**src/rtl/itch_pkg.sv**
```systemverilog
// Shared ITCH definitions: word geometry, buffered-word record, buffer occupancy
// states and the message-length lookup also used by the downstream decoders.
package itch_pkg;

  localparam int ITCH_WORD_BYTES = 8;
  localparam int ITCH_NB_W       = $clog2(ITCH_WORD_BYTES + 1);

  typedef struct packed {
    logic [8*ITCH_WORD_BYTES-1:0] data;
    logic [ITCH_WORD_BYTES-1:0]   keep;
    logic                         last;
    logic [ITCH_NB_W-1:0]         nbytes;
  } itch_word_t;

  typedef enum logic [1:0] {
    BUF_EMPTY,
    BUF_ONE,
    BUF_TWO
  } buf_state_e;

  // Compact in-house layout: type byte followed by the fixed fields.
  function automatic logic [7:0] itch_length(input logic [7:0] msg_type);
    case (msg_type)
      8'h41:   return 8'd26; // A add
      8'h44:   return 8'd9;  // D delete
      8'h58:   return 8'd13; // X cancel
      8'h55:   return 8'd25; // U replace
      8'h45:   return 8'd13; // E execute
      default: return 8'd0;
    endcase
  endfunction

endpackage

```
**src/rtl/itch_word_serializer_if.sv**
```systemverilog
// Word-stream handshake between the transport unpacker and the serializer.
interface itch_word_serializer_if
  import itch_pkg::*;
#(
  parameter int WORD_BYTES = ITCH_WORD_BYTES
);
  logic [8*WORD_BYTES-1:0] s_data;
  logic [WORD_BYTES-1:0]   s_keep;
  logic                    s_last;
  logic                    s_valid;
  logic                    s_ready;

  modport master (output s_data, s_keep, s_last, s_valid, input s_ready);
  modport slave  (input s_data, s_keep, s_last, s_valid, output s_ready);
endinterface

```
**src/rtl/itch_keep_check.sv**
```systemverilog
// Combinational lane-mask check: legal masks are nonzero and contiguous from lane 0.
module itch_keep_check #(
  parameter int WB = 8
) (
  input  logic [WB-1:0]            keep,
  output logic                     legal,
  output logic [$clog2(WB+1)-1:0]  nbytes
);
  localparam int NBW = $clog2(WB + 1);

  logic [WB-1:0] keep_p1;

  always_comb begin
    keep_p1 = keep + 1'b1;
    // Low-aligned run of ones turns into a single carry, so keep & (keep+1) is zero.
    legal   = (keep != '0) && ((keep & keep_p1) == '0);
    nbytes  = '0;
    for (int unsigned i = 0; i < WB; i++) begin
      nbytes = nbytes + NBW'(keep[i]);
    end
  end
endmodule

```
**src/rtl/itch_word_serializer.sv**
```systemverilog
// Two-slot word buffer feeding the ITCH decoders one byte per cycle, with
// frame accounting, illegal-mask detection and mid-frame underrun flags.
module itch_word_serializer
  import itch_pkg::*;
#(
  parameter int WORD_BYTES  = ITCH_WORD_BYTES,
  parameter int FRAME_CNT_W = 16
) (
  input  logic                   clk,
  input  logic                   rst,
  itch_word_serializer_if.slave  s,
  output logic [7:0]             byte_out,
  output logic                   valid_out,
  output logic                   frame_end,
  output logic [FRAME_CNT_W-1:0] frame_bytes,
  output logic                   keep_error,
  output logic                   underrun
);
  localparam int LW = $clog2(WORD_BYTES);

  buf_state_e           st, st_n;
  itch_word_t           cur, cur_n, nxt, nxt_n, in_w;
  logic [LW-1:0]        lane, lane_n;
  logic                 rdy_q;
  logic [FRAME_CNT_W-1:0] cnt, cnt_n, cnt_after, fb_n;
  logic                 in_frame, inf_n;
  logic [7:0]           byte_n;
  logic                 valid_n, fe_n, ke_n, ur_n;
  logic                 acc, take, emit_last, close, lane_is_last;
  logic                 kc_legal;
  logic [ITCH_NB_W-1:0] kc_nbytes;

  itch_keep_check #(.WB(WORD_BYTES)) u_keep_check (
    .keep   (s.s_keep),
    .legal  (kc_legal),
    .nbytes (kc_nbytes)
  );

  assign s.s_ready = rdy_q;

  always_comb begin
    in_w.data   = s.s_data;
    in_w.keep   = s.s_keep;
    in_w.last   = s.s_last;
    in_w.nbytes = kc_nbytes;
  end

  always_comb begin
    st_n      = st;
    cur_n     = cur;
    nxt_n     = nxt;
    lane_n    = lane;
    byte_n    = '0;
    valid_n   = 1'b0;
    emit_last = 1'b0;
    fe_n      = 1'b0;
    fb_n      = '0;
    cnt_n     = cnt;
    inf_n     = in_frame;
    acc       = s.s_valid & rdy_q;
    take      = acc & kc_legal;
    ke_n      = acc & ~kc_legal;
    lane_is_last = (ITCH_NB_W'(lane) == cur.nbytes - 1'b1);

    case (st)
      BUF_EMPTY: begin
        // Bypass: lane 0 of a word landing in an empty buffer goes straight out.
        if (take) begin
          valid_n = 1'b1;
          byte_n  = in_w.data[7:0];
          if (in_w.nbytes == ITCH_NB_W'(1)) begin
            emit_last = in_w.last;
          end else begin
            cur_n  = in_w;
            lane_n = LW'(1);
            st_n   = BUF_ONE;
          end
        end
      end
      default: begin
        valid_n = cur.keep[lane];
        byte_n  = cur.data[{lane, 3'b000} +: 8];
        if (lane_is_last) begin
          emit_last = cur.last;
          lane_n    = '0;
          if (st == BUF_TWO) begin
            cur_n = nxt;
            st_n  = BUF_ONE;
          end else if (take) begin
            cur_n = in_w;
          end else begin
            st_n = BUF_EMPTY;
          end
        end else begin
          lane_n = lane + 1'b1;
          if (take) begin
            nxt_n = in_w;
            st_n  = BUF_TWO;
          end
        end
      end
    endcase

    cnt_after = valid_n ? ((cnt == '1) ? cnt : cnt + 1'b1) : cnt;
    close     = emit_last | (ke_n & s.s_last);
    if (close) begin
      fe_n  = 1'b1;
      fb_n  = cnt_after;
      cnt_n = '0;
      inf_n = 1'b0;
    end else begin
      cnt_n = cnt_after;
      if (valid_n) inf_n = 1'b1;
    end
    ur_n = inf_n & ~valid_n;
  end

  always_ff @(posedge clk or posedge rst) begin
    if (rst) begin
      st          <= BUF_EMPTY;
      cur         <= '0;
      nxt         <= '0;
      lane        <= '0;
      rdy_q       <= 1'b0;
      cnt         <= '0;
      in_frame    <= 1'b0;
      byte_out    <= '0;
      valid_out   <= 1'b0;
      frame_end   <= 1'b0;
      frame_bytes <= '0;
      keep_error  <= 1'b0;
      underrun    <= 1'b0;
    end else begin
      st          <= st_n;
      cur         <= cur_n;
      nxt         <= nxt_n;
      lane        <= lane_n;
      rdy_q       <= (st_n != BUF_TWO);
      cnt         <= cnt_n;
      in_frame    <= inf_n;
      byte_out    <= byte_n;
      valid_out   <= valid_n;
      frame_end   <= fe_n;
      frame_bytes <= fb_n;
      keep_error  <= ke_n;
      underrun    <= ur_n;
    end
  end
endmodule
```
**src/flat_wrapper.sv**
```systemverilog
// flat-port wrapper written by rule: the top's interface ports become plain ports
module itch_word_serializer_flat import itch_pkg::*;
#(
  parameter int WORD_BYTES  = ITCH_WORD_BYTES,
  parameter int FRAME_CNT_W = 16
)
  (clk, rst, byte_out, valid_out, frame_end, frame_bytes, keep_error, underrun, s_s_data, s_s_keep, s_s_last, s_s_valid, s_s_ready);
  itch_word_serializer_if #(.WORD_BYTES(WORD_BYTES)) s_i ();
  input  logic clk;
  input  logic rst;
  output logic [7:0] byte_out;
  output logic valid_out;
  output logic frame_end;
  output logic [FRAME_CNT_W-1:0] frame_bytes;
  output logic keep_error;
  output logic underrun;
  input wire logic [$bits(s_i.s_data)-1:0] s_s_data;
  input wire logic [$bits(s_i.s_keep)-1:0] s_s_keep;
  input wire logic [$bits(s_i.s_last)-1:0] s_s_last;
  input wire logic [$bits(s_i.s_valid)-1:0] s_s_valid;
  output wire logic [$bits(s_i.s_ready)-1:0] s_s_ready;
  assign s_i.s_data = s_s_data;
  assign s_i.s_keep = s_s_keep;
  assign s_i.s_last = s_s_last;
  assign s_i.s_valid = s_s_valid;
  assign s_s_ready = s_i.s_ready;
  itch_word_serializer #(.WORD_BYTES(WORD_BYTES), .FRAME_CNT_W(FRAME_CNT_W)) u_core (.clk(clk), .rst(rst), .s(s_i), .byte_out(byte_out), .valid_out(valid_out), .frame_end(frame_end), .frame_bytes(frame_bytes), .keep_error(keep_error), .underrun(underrun));
endmodule
```
**config.mk**
```make
export PLATFORM = ihp-sg13g2
export DESIGN_NAME = itch_word_serializer_flat
export DESIGN_NICKNAME = d
export VERILOG_FILES = /design/src/rtl/itch_pkg.sv /design/src/rtl/itch_word_serializer_if.sv /design/src/rtl/itch_keep_check.sv /design/src/rtl/itch_word_serializer.sv /design/src/flat_wrapper.sv
export SDC_FILE = /design/constraint.sdc
export NUM_CORES = 1
export LEC_CHECK = 0
export BUFFER_PORTS_ARGS = -buffer_cell sg13g2_buf_2
export CAP_MARGIN = 20
export CORE_MARGIN = 35
export CORE_UTILIZATION = 35
export CTS_BUF_LIST = sg13g2_buf_4 sg13g2_buf_8 sg13g2_buf_16
export CTS_CLUSTER_SIZE = 7
export DETAILED_ROUTE_END_ITERATION = 6
export HOLD_SLACK_MARGIN = 0.02
export PLACE_DENSITY = 0.57
export SYNTH_ARGS = -nofsm -noshare
export SYNTH_HDL_FRONTEND = slang
export SYNTH_SLANG_ARGS = --single-unit
```
**constraint.sdc**
```tcl
create_clock -name clk -period 11.6 [get_ports clk]
set_input_delay 0.58 -clock clk [delete_from_list [all_inputs] [get_ports clk]]
set_output_delay 0.58 -clock clk [all_outputs]
set_load 0.05 [all_outputs]
```
* Word level (Yosys, flattened, before mapping)
Cells that the tools add are included.
** Operators by class
- Shift operators :: 1
- Reductions and logical operators :: 9
- $add $sub $neg :: 11
- $lt $le $gt $ge :: 1
- Equal/unequal tests :: 7
- Bitwise operators :: 11
- Multiplexer cells :: 34
** Operators by type and width (count)
- 2-to-1 mux 77 bit :: 6
- 2-to-1 mux 16 bit :: 4
- variable part select 64 x 7 -> 8 bit :: 1
- adder 16 x 1 -> 16 bit, second input constant :: 1
- adder 4 x 1 -> 4 bit :: 4
- == test 16 bit, second input constant :: 1
- 2-to-1 mux 8 bit :: 2
- 2-to-1 mux 2 bit :: 7
- 2-to-1 mux 3 bit :: 4
- 2-to-1 mux 1 bit :: 10
- adder 8 x 1 -> 8 bit, second input constant :: 1
- AND 8 bit :: 1
- logical NOT 8 bit :: 1
- nonzero test 8 bit :: 1
- AND 1 bit :: 5
- adder 3 x 1 -> 4 bit :: 1
- == test 3 x 4 -> 1 bit :: 1
- == test 4 x 1 -> 1 bit, second input constant :: 1
- < comparator 3 x 4 -> 1 bit, second input constant :: 1
- inequality test 2 bit, second input constant :: 2
- inverter 1 bit :: 4
- AND reduction 4 bit :: 1
- nonzero test 2 bit :: 2
- subtractor 4 x 1 -> 4 bit, second input constant :: 1
- 11 further kinds :: 11
** Storage, ports and cells
- Input port bits :: 76
- Logic and storage cells :: 93
- Bits in registers :: 205

* Longest topological paths before layout
Gate-level depths: netlist of run 1.
- Word-level depth :: 14
- Gate-level depth with buffers :: 13

* Modules after synthesis
From an unflattened synthesis of run 1, not the netlist that was laid out.
** Unflattened totals
- Cell total of the unflattened synthesis :: 766
- Area, all modules :: 18359.8 um^2
** By module, submodules not included
- itch_word_serializer :: times used 1, area an instance 17654.1 um^2, sequential area each 10042.7 um^2, cells an instance 697
- itch_keep_check :: times used 1, area an instance 705.8 um^2, sequential area each 0.0 um^2, cells an instance 69

* Worst setup path after synthesis of run 1
No wires, ideal clock.
- Kind :: input to register
- Start point :: in s_s_keep[6]
- End point :: reg u_core.cur[1] (netlist name)
- Slack :: 9.446 ns
- Cell stages on the path :: 13
- Arrival time :: 2.036 ns
- Library setup time :: 0.118 ns
- Path through :: buf_2 nor2_1 or3_1 and4_1 buf_2 mux2_1 a221oi_1 nand3b_1 nand2_2 buf_8 buf_16 buf_16 mux2_1
** Between the ends
- Longest elaborated chain between the ends :: 7
- Elaborated cells on any way between the ends :: 19
** RTL lines
- from (decl) :: line flat_wrapper.sv:18 : input wire logic [$bits(s_i.s_keep)-1:0] s_s_keep;
- adder 8 x 1 -> 8 bit :: line itch_keep_check.sv:14 : keep_p1 = keep + 1'b1;
- AND 8 bit :: line itch_keep_check.sv:16 : legal = (keep != '0) && ((keep & keep_p1) == '0);
- logical NOT 8 bit :: line itch_keep_check.sv:16
- logical AND 1 bit :: line itch_keep_check.sv:16
- AND 1 bit :: line itch_word_serializer.sv:61 : take = acc & kc_legal;
- inequality test 2 x 1 -> 1 bit (no line) / nonzero test 2 bit (equally long branches)
- AND reduction 4 bit (no line)
- to (signal assigned) :: line itch_word_serializer.sv:135 : cur <= cur_n;
- to (decl) :: line itch_word_serializer.sv:22 : itch_word_t cur, cur_n, nxt, nxt_n, in_w;
Parallel ways exist; a longest one is shown, timed or not. The select of a mux whose other input is x is not followed.
A chain may end at the register's enable or synchronous reset.

* Worst setup path in the final report of run 1
- Start point :: in s_s_keep[3]
- End point :: reg u_core.cur[74] (netlist name)
** Between the ends
- Longest elaborated chain between the ends :: 8
- Elaborated cells on any way between the ends :: 16
** RTL lines
- adder 3 x 1 -> 4 bit :: line itch_keep_check.sv:19 : nbytes = nbytes + NBW'(keep[i]);
- adder 4 x 1 -> 4 bit (4 in a row) :: line itch_keep_check.sv:19
- == test 4 x 1 -> 1 bit :: line itch_word_serializer.sv:71 : if (in_w.nbytes == ITCH_NB_W'(1)) begin
- inequality test 2 bit (no line)
- AND reduction 4 bit (no line) *
Every way passes the cells marked *; elsewhere a longest branch is shown, timed or not.

==> results of run 1 <==
## sequential cells by signal, summed over array words and instances, names as in the netlist
signal / flops
u_core.lane: 3
u_core.in_frame: 1
u_core.cur: 77
u_core.valid_out: 1
u_core.byte_out: 8
u_core.s.s_ready: 1
u_core.nxt: 77
u_core.cnt: 16
u_core.keep_error: 1
u_core.frame_end: 1
u_core.underrun: 1
u_core.st: 2
u_core.frame_bytes: 16
## worst reg2reg max path: stages, from the launching register on
cell and delay, ps:
dfrbpq_1 250, buf_1 220, nand2b_1 90, o21ai_1 160, nand2_1 260, mux2_1 180, o21ai_1 140, nand2_2 190
buf_1 190, buf_1 200, buf_1 220, mux2_1 170
## cell families (layout without fill, tap and decap cells)
group,after synthesis,in the layout,share of synthesized area (%)
buffers and inverters,74,255,4.79
AOI/OAI and AO/OA,84,84,4.47
DFF,205,205,55.1
and+or+nand+nor,183,183,8.89
xor gates and xnor gates,14,14,1.11
muxes,238,238,25.7
## layout make-up
type / count / area (um2) / area share [%]
flip-flops and latches: 205 / 10000 / 48.3
multi-input cells: 519 / 7320 / 35.2
clock buffers: 42 / 1710 / 8.22
inverters: 15 / 94.3 / 0.454
repair buffers: 198 / 1630 / 7.82
## metrics by stage
stage                     util (%)  hold WS (ps)
after floorplan                  -           256
after global placement        37.5           272
after detailed placement      37.5           276
after CTS                     40.9           284
after global routing          40.9           291
final                         40.9           282
## layout by cell type, fill, tap and decap left out, types with 3 or more instances in the layout
master    netlist  routed
a21o_1          7       7
a21oi_1        28      28
a22oi_1         3       3
and2_1         40      40
and3_1          7       7
and4_1          3       3
buf_1          37      94
buf_16          6      33
buf_2           9     104
buf_8           6       9
dfrbpq_1      205     205
inv_1          14      14
mux2_1        220     220
mux4_1         18      18
nand2_1        42      42
nand2b_1        9       9
nand3_1        13      13
nand3b_1        3       3
nand4_1         3       3
nor2_1         27      27
nor2b_1        19      19
nor3_1          4       4
nor4_1          6       6
o21ai_1        42      42
or3_1           3       3
xnor2_1        11      11
xor2_1          3       3
## worst paths after layout
| check | from | end | slack [ps] | cells past startpoint |
|---|---|---|---|---|
| setup / recovery | s_s_keep[3] | u_core.cur[74] | 8930 | 12 |
| max in group asynchronous | rst | u_core.s.s_ready | 9670 | 7 |
| hold / removal | u_core.nxt[7] | u_core.nxt[7] | 280 | 2 |
| hold reg to reg | u_core.nxt[7] | u_core.nxt[7] | 280 | 2 |
| min in group asynchronous | rst | u_core.cur[41] | 640 | 2 |
| setup reg to reg | u_core.lane[0] | u_core.cur[74] | 9210 | 11 |
## power by group
group	total [mW]	switching [mW]	internal, mW
Sequential	1.45	0.0942	1.35
Clock	0.692	0.221	0.469
Combinational	0.574	0.254	0.320
Total	2.71	0.569	2.14
## routing by layer
metal	wire length, um	global-route usage, %
Metal4	119	0
Metal2	17300	11.1
Metal3	17200	9.21
Metal5	0	0
## synth_stat cells
master | instances | area [um2]
a21o_1 | 7 | 88.9
a21oi_1 | 28 | 254
a21oi_2 | 2 | 29.0
a221oi_1 | 2 | 29.0
a22oi_1 | 3 | 32.5
and2_1 | 40 | 363
and3_1 | 7 | 88.9
and4_1 | 3 | 43.5
buf_1 | 37 | 269
buf_16 | 6 | 272
buf_2 | 9 | 81.6
buf_4 | 1 | 14.5
buf_8 | 6 | 142
dfrbpq_1 | 205 | 10000
inv_1 | 14 | 76.2
inv_8 | 1 | 18.1
mux2_1 | 220 | 3990
mux4_1 | 18 | 686
nand2_1 | 42 | 305
nand2_2 | 1 | 10.9
nand2b_1 | 9 | 81.6
nand3_1 | 13 | 118
nand3b_1 | 3 | 38.1
nand4_1 | 3 | 32.7
nor2_1 | 27 | 196
nor2b_1 | 19 | 172
nor2b_2 | 1 | 12.7
nor3_1 | 4 | 36.3
nor4_1 | 6 | 65.3
o21ai_1 | 42 | 381
or2_1 | 2 | 18.1
or3_1 | 3 | 38.1
xnor2_1 | 11 | 160
xor2_1 | 3 | 43.5
==> qor.txt, run 1 <==
Status: finished clean
Cell area after layout: 20800 um2
Core box area: 50800 um2
Mapped Area: 18200 um2
P&R area growth vs syn: 14.0%
Hpwl dp: 27000 um
H-tree depth: 3
Placed inst area: 19100 um2
Synth Net Count: 874
CTS tree: done
Via density: 6.42
Rel. slew slack: 85.3%
Hold buffer count at cts: 0
IO Pins: 105
Num CTS Buffers: 39
Initial antenna violation count: 0
Total grt overflow: 0
Setup ws final: 8930 ps
Syn Area/Cell: 22.8 um2
Die Wd: 298 um
Clk pin slew, worst setup/hold paths: 20 ps
LEAKAGE: 2020 nW
Worst VDD drop: 1.15 mV
Req. time, crit path: 11770 ps
Initial core utilization: 35.9%
Tapcell Cnt: 0
Initial DRC count: 219
Sink Count: 205
CTS root buf: buf_8
Power Total: 2.71 mW
Vias: 6286
Final setup violation count: 0
Setup TNS: 0 ps
Synth Register Bits: 205
Unique masters post-synth: 34
Pin count of the biggest net entering global routing: 9
Tmin final: 2670 ps
Skew final: 5.28 ps
Post-CTS Setup Bufs: 0
FMAX: 0.375 GHz
Cell count after synthesis: 798
Max Buffers Root-to-Sink: 3
Pins over their fanout limit: 0
PortBufs: 104
Buf/Inv on CP: 4
PwrDens: 131 nW/um2
Die area: 88900 um2
ANT cells: 0
Slowest cell on crit path: xor2_1
RSZ-0062 raised after global routing: false
CP arrival: 2830 ps
Final Cycle Share: 23.0%
Max stage delay on crit path: 300 ps
Placed cells: 937
Worst-skew pair later-pin latency: 290 ps
# fillers: 3006
Hold WC Path Type: reg -> reg
Total track usage: 5.04%
Yosys warns: 1
Crit path cell chain: buf_2, xnor2_1, xnor2_1, xor2_1, a21oi_2, a221oi_1, nand3b_1, nand2_2, buf_1, buf_1, buf_1, mux2_1
Final Hold Viols: 0
Pre-antenna DRT Iters: 4
Final Non-Filler Cells: 979
DRC violations left: 0
Pins over their slew limit: 0
Sequential area share after synthesis: 55.1%
Resized Gates After CTS: 0
Net count, final: 1054
Maxcap violations: 0
Post-DRT Antenna Nets: 0
Largest delay share family, worst path: buffers and inverters
Most used cell, CP: buf_1
Routed length per instance: 35.3 um
Crit. End Element: register
Core Rows: 59
Slew at the pin closest to its max-slew limit: 369 ps
WL final: 34600 um
Gpl congestion: 0.501
Max FO, Critical Path: 8
Layout cell share with drive strength beyond 1: 15.4%
DP Worst Slack: 8610 ps
Chip height: 298 um
Number of global-route vias before repair: 7070
Kind of start point of the critical path: input pin
First-pass GRT wire length: 51400 um
Setup CP Type: in -> reg
Power figures use the tool's default switching activity.
==> inputs of run 2 (changes only) <==
- PLACE_DENSITY: 0.57 -> 0.59
- clock period: 11.6 -> 2.2 ns (I/O delays scaled with it)
==> qor.txt, run 2 (synthesis gave the netlist of run 1 again) <==
LEAKAGE: 1970 nW (-2.6%)
Sink Count: 205 (unchanged)
DRC violations left: 0 (unchanged)
H-tree depth: 3 (unchanged)
Initial antenna violation count: 0 (unchanged)
Vias: 6697 (+6.5%)
Initial DRC count: 259 (+18%)
Hold Path Sink: u_core.byte_out[0]
Hpwl dp: 27700 um (+2.7%)
Status: finished clean
PortBufs: 104 (unchanged)
Crit. End Element: register
Req. time, crit path: 2370 ps (-9400 ps)
PwrDens: 653 nW/um2 (+400%)
Total track usage: 5.25% (+0.21 points)
WL final: 35700 um (+3.4%)
Power Total: 14.5 mW (+430%)
Maxcap violations: 0 (unchanged)
CP arrival: 2060 ps (-770 ps)
Tapcell Cnt: 0 (unchanged)
Kind of start point of the critical path: input pin
Worst VDD drop: 8.75 mV (+660%)
Initial core utilization: 35.9% (unchanged)
Number of global-route vias before repair: 7477 (+5.8%)
# fillers: 2909 (-3.2%)
Pins over their fanout limit: 0 (unchanged)
FMAX: 0.530 GHz
Crit path cell chain: buf_2, buf_1, a21oi_1, or3_1, and4_1, mux2_1, a221oi_1, nand3b_1, nand2_2, buf_8, buf_8, buf_1, mux2_1
Setup CP Type: in -> reg
Core box area: 50800 um2 (unchanged)
Slowest cell on crit path: and4_1
Resized Gates After CTS: 0 (unchanged)
Multi-input logic area: 7320 um2 (unchanged)
Num CTS Buffers: 39 (unchanged)
Die Wd: 298 um (unchanged)
Setup TNS: 0 ps (unchanged)
Max Buffers Root-to-Sink: 3 (unchanged)
Rel. slew slack: 86.0% (+0.74 points)
Post-CTS Setup Bufs: 0 (unchanged)
Die area: 88900 um2 (unchanged)
Chip height: 298 um (unchanged)
Hold Slack: 35.8 ps (-246 ps)
Flip-flop and latch area: 10000 um2 (unchanged)
Skew final: 6.46 ps (+1.18 ps)
Worst-skew pair later-pin latency: 290 ps (about the same)
Pre-antenna DRT Iters: 4 (unchanged)
Final Cycle Share: 85.7%
Routed length per instance: 33.6 um (-4.9%)
First-pass GRT wire length: 54200 um (+5.5%)
Reg2Reg Depth: 11 (unchanged)
CTS tree: done
IO Pins: 105 (unchanged)
Total grt overflow: 0 (unchanged)
Net count, final: 1139 (+8.1%)
Gpl congestion: 0.506 (+1.0%)
Core Rows: 59 (unchanged)
Via density: 6.29 (-2.0%)
ANT cells: 0 (unchanged)
RR Startpoint: u_core.lane[1]
Pins over their slew limit: 0 (unchanged)
Tmin final: 1890 ps
RR Endpoint: u_core.cur[37]
Final setup violation count: 0 (unchanged)
Clk pin slew, worst setup/hold paths: 20 ps (about the same)
Layout cell share with drive strength beyond 1: 17.0% (+1.6 points)
Pin count of the biggest net entering global routing: 9 (unchanged)
Hold_sp: s_s_data[0]
RSZ-0062 raised after global routing: false
Commonest non-fill, non-tap cells in the layout: mux2_1, dfrbpq_1, buf_2, buf_1, dlygate4sd3_1
Hold path depth: 3 (+1)
Final Hold Viols: 0 (unchanged)
Max stage delay on crit path: 220 ps (-80 ps)
Post-DRT Antenna Nets: 0 (unchanged)
Hold WC Path Type: in -> reg
CTS root buf: buf_8
Slew at the pin closest to its max-slew limit: 350 ps (-18.6 ps)
Max FO, Critical Path: 8 (unchanged)
P&R area growth vs syn: 21.5%
Reg-to-reg slack, setup: 330 ps (-8880 ps)
Commonest non-fill, non-tap cell in the layout: mux2_1
Largest regs: u_core.cur: 77 flops, u_core.nxt: 77 flops
## run 2: metal layers
metal	wire, um	part of all wire (%)	vias up	GRT usage, %
Metal1	-	-	3528	-
Metal2	18400	52	3102	12.1
Metal3	17000	48	67	9.15
Metal4	304	0.85	0	0
Metal5	0	0	-	0
## run 2: layout make-up
cell class,count,area share [%]
multi-input cells,519,33.0
inverters,15,0.434
flip-flops and latches,205,45.3
clock buffers,42,7.71
repair buffers,283,13.5
## run 2: worst max-delay path: cells and delay by family
family	cells	cell delay, ps
AO/OA/AOI/OAI	2	330
buffers and inverters	5	610
multiplexers	2	370
AND/OR/NAND/NOR	4	640
## run 2: how the worst max path moves through the flow
| stage | startpoint | to | slack [ps] |
|---|---|---|---|
| after floorplan | rst | u_core.byte_out[0] | 120 |
| after global placement | s_s_keep[6] | u_core.underrun | 210 |
| after detailed placement | s_s_keep[6] | u_core.cur[15] | 1 |
| after CTS | s_s_keep[6] | u_core.cur[15] | 320 |
| after global routing | s_s_keep[6] | u_core.cur[37] | 190 |
| final | s_s_keep[6] | u_core.cur[37] | 310 |
## run 2: per-stage QoR
stage          util, %  std cells  worst slack (ps)  instance area (um2)
2_1_floorplan        -        798               119                18200
4_1_cts           43.5       1063               316                22100
5_1_grt           43.6       1064               192                22200
3_5_place_dp      38.2        959              1.32                19400
6_report          43.6       1064               314                22200
3_3_place_gp      38.2        958               209                19400
## run 2: where the power goes
part / internal (mW) / switching (mW)
Clock: 2.47 / 1.18
Combinational: 1.81 / 1.36
Sequential: 7.15 / 0.505
## run 2: repair_timing
item	in CTS	in global routing
hold buffers	62	1
setup endpoints to repair	0	0
hold endpoints to repair	66	1
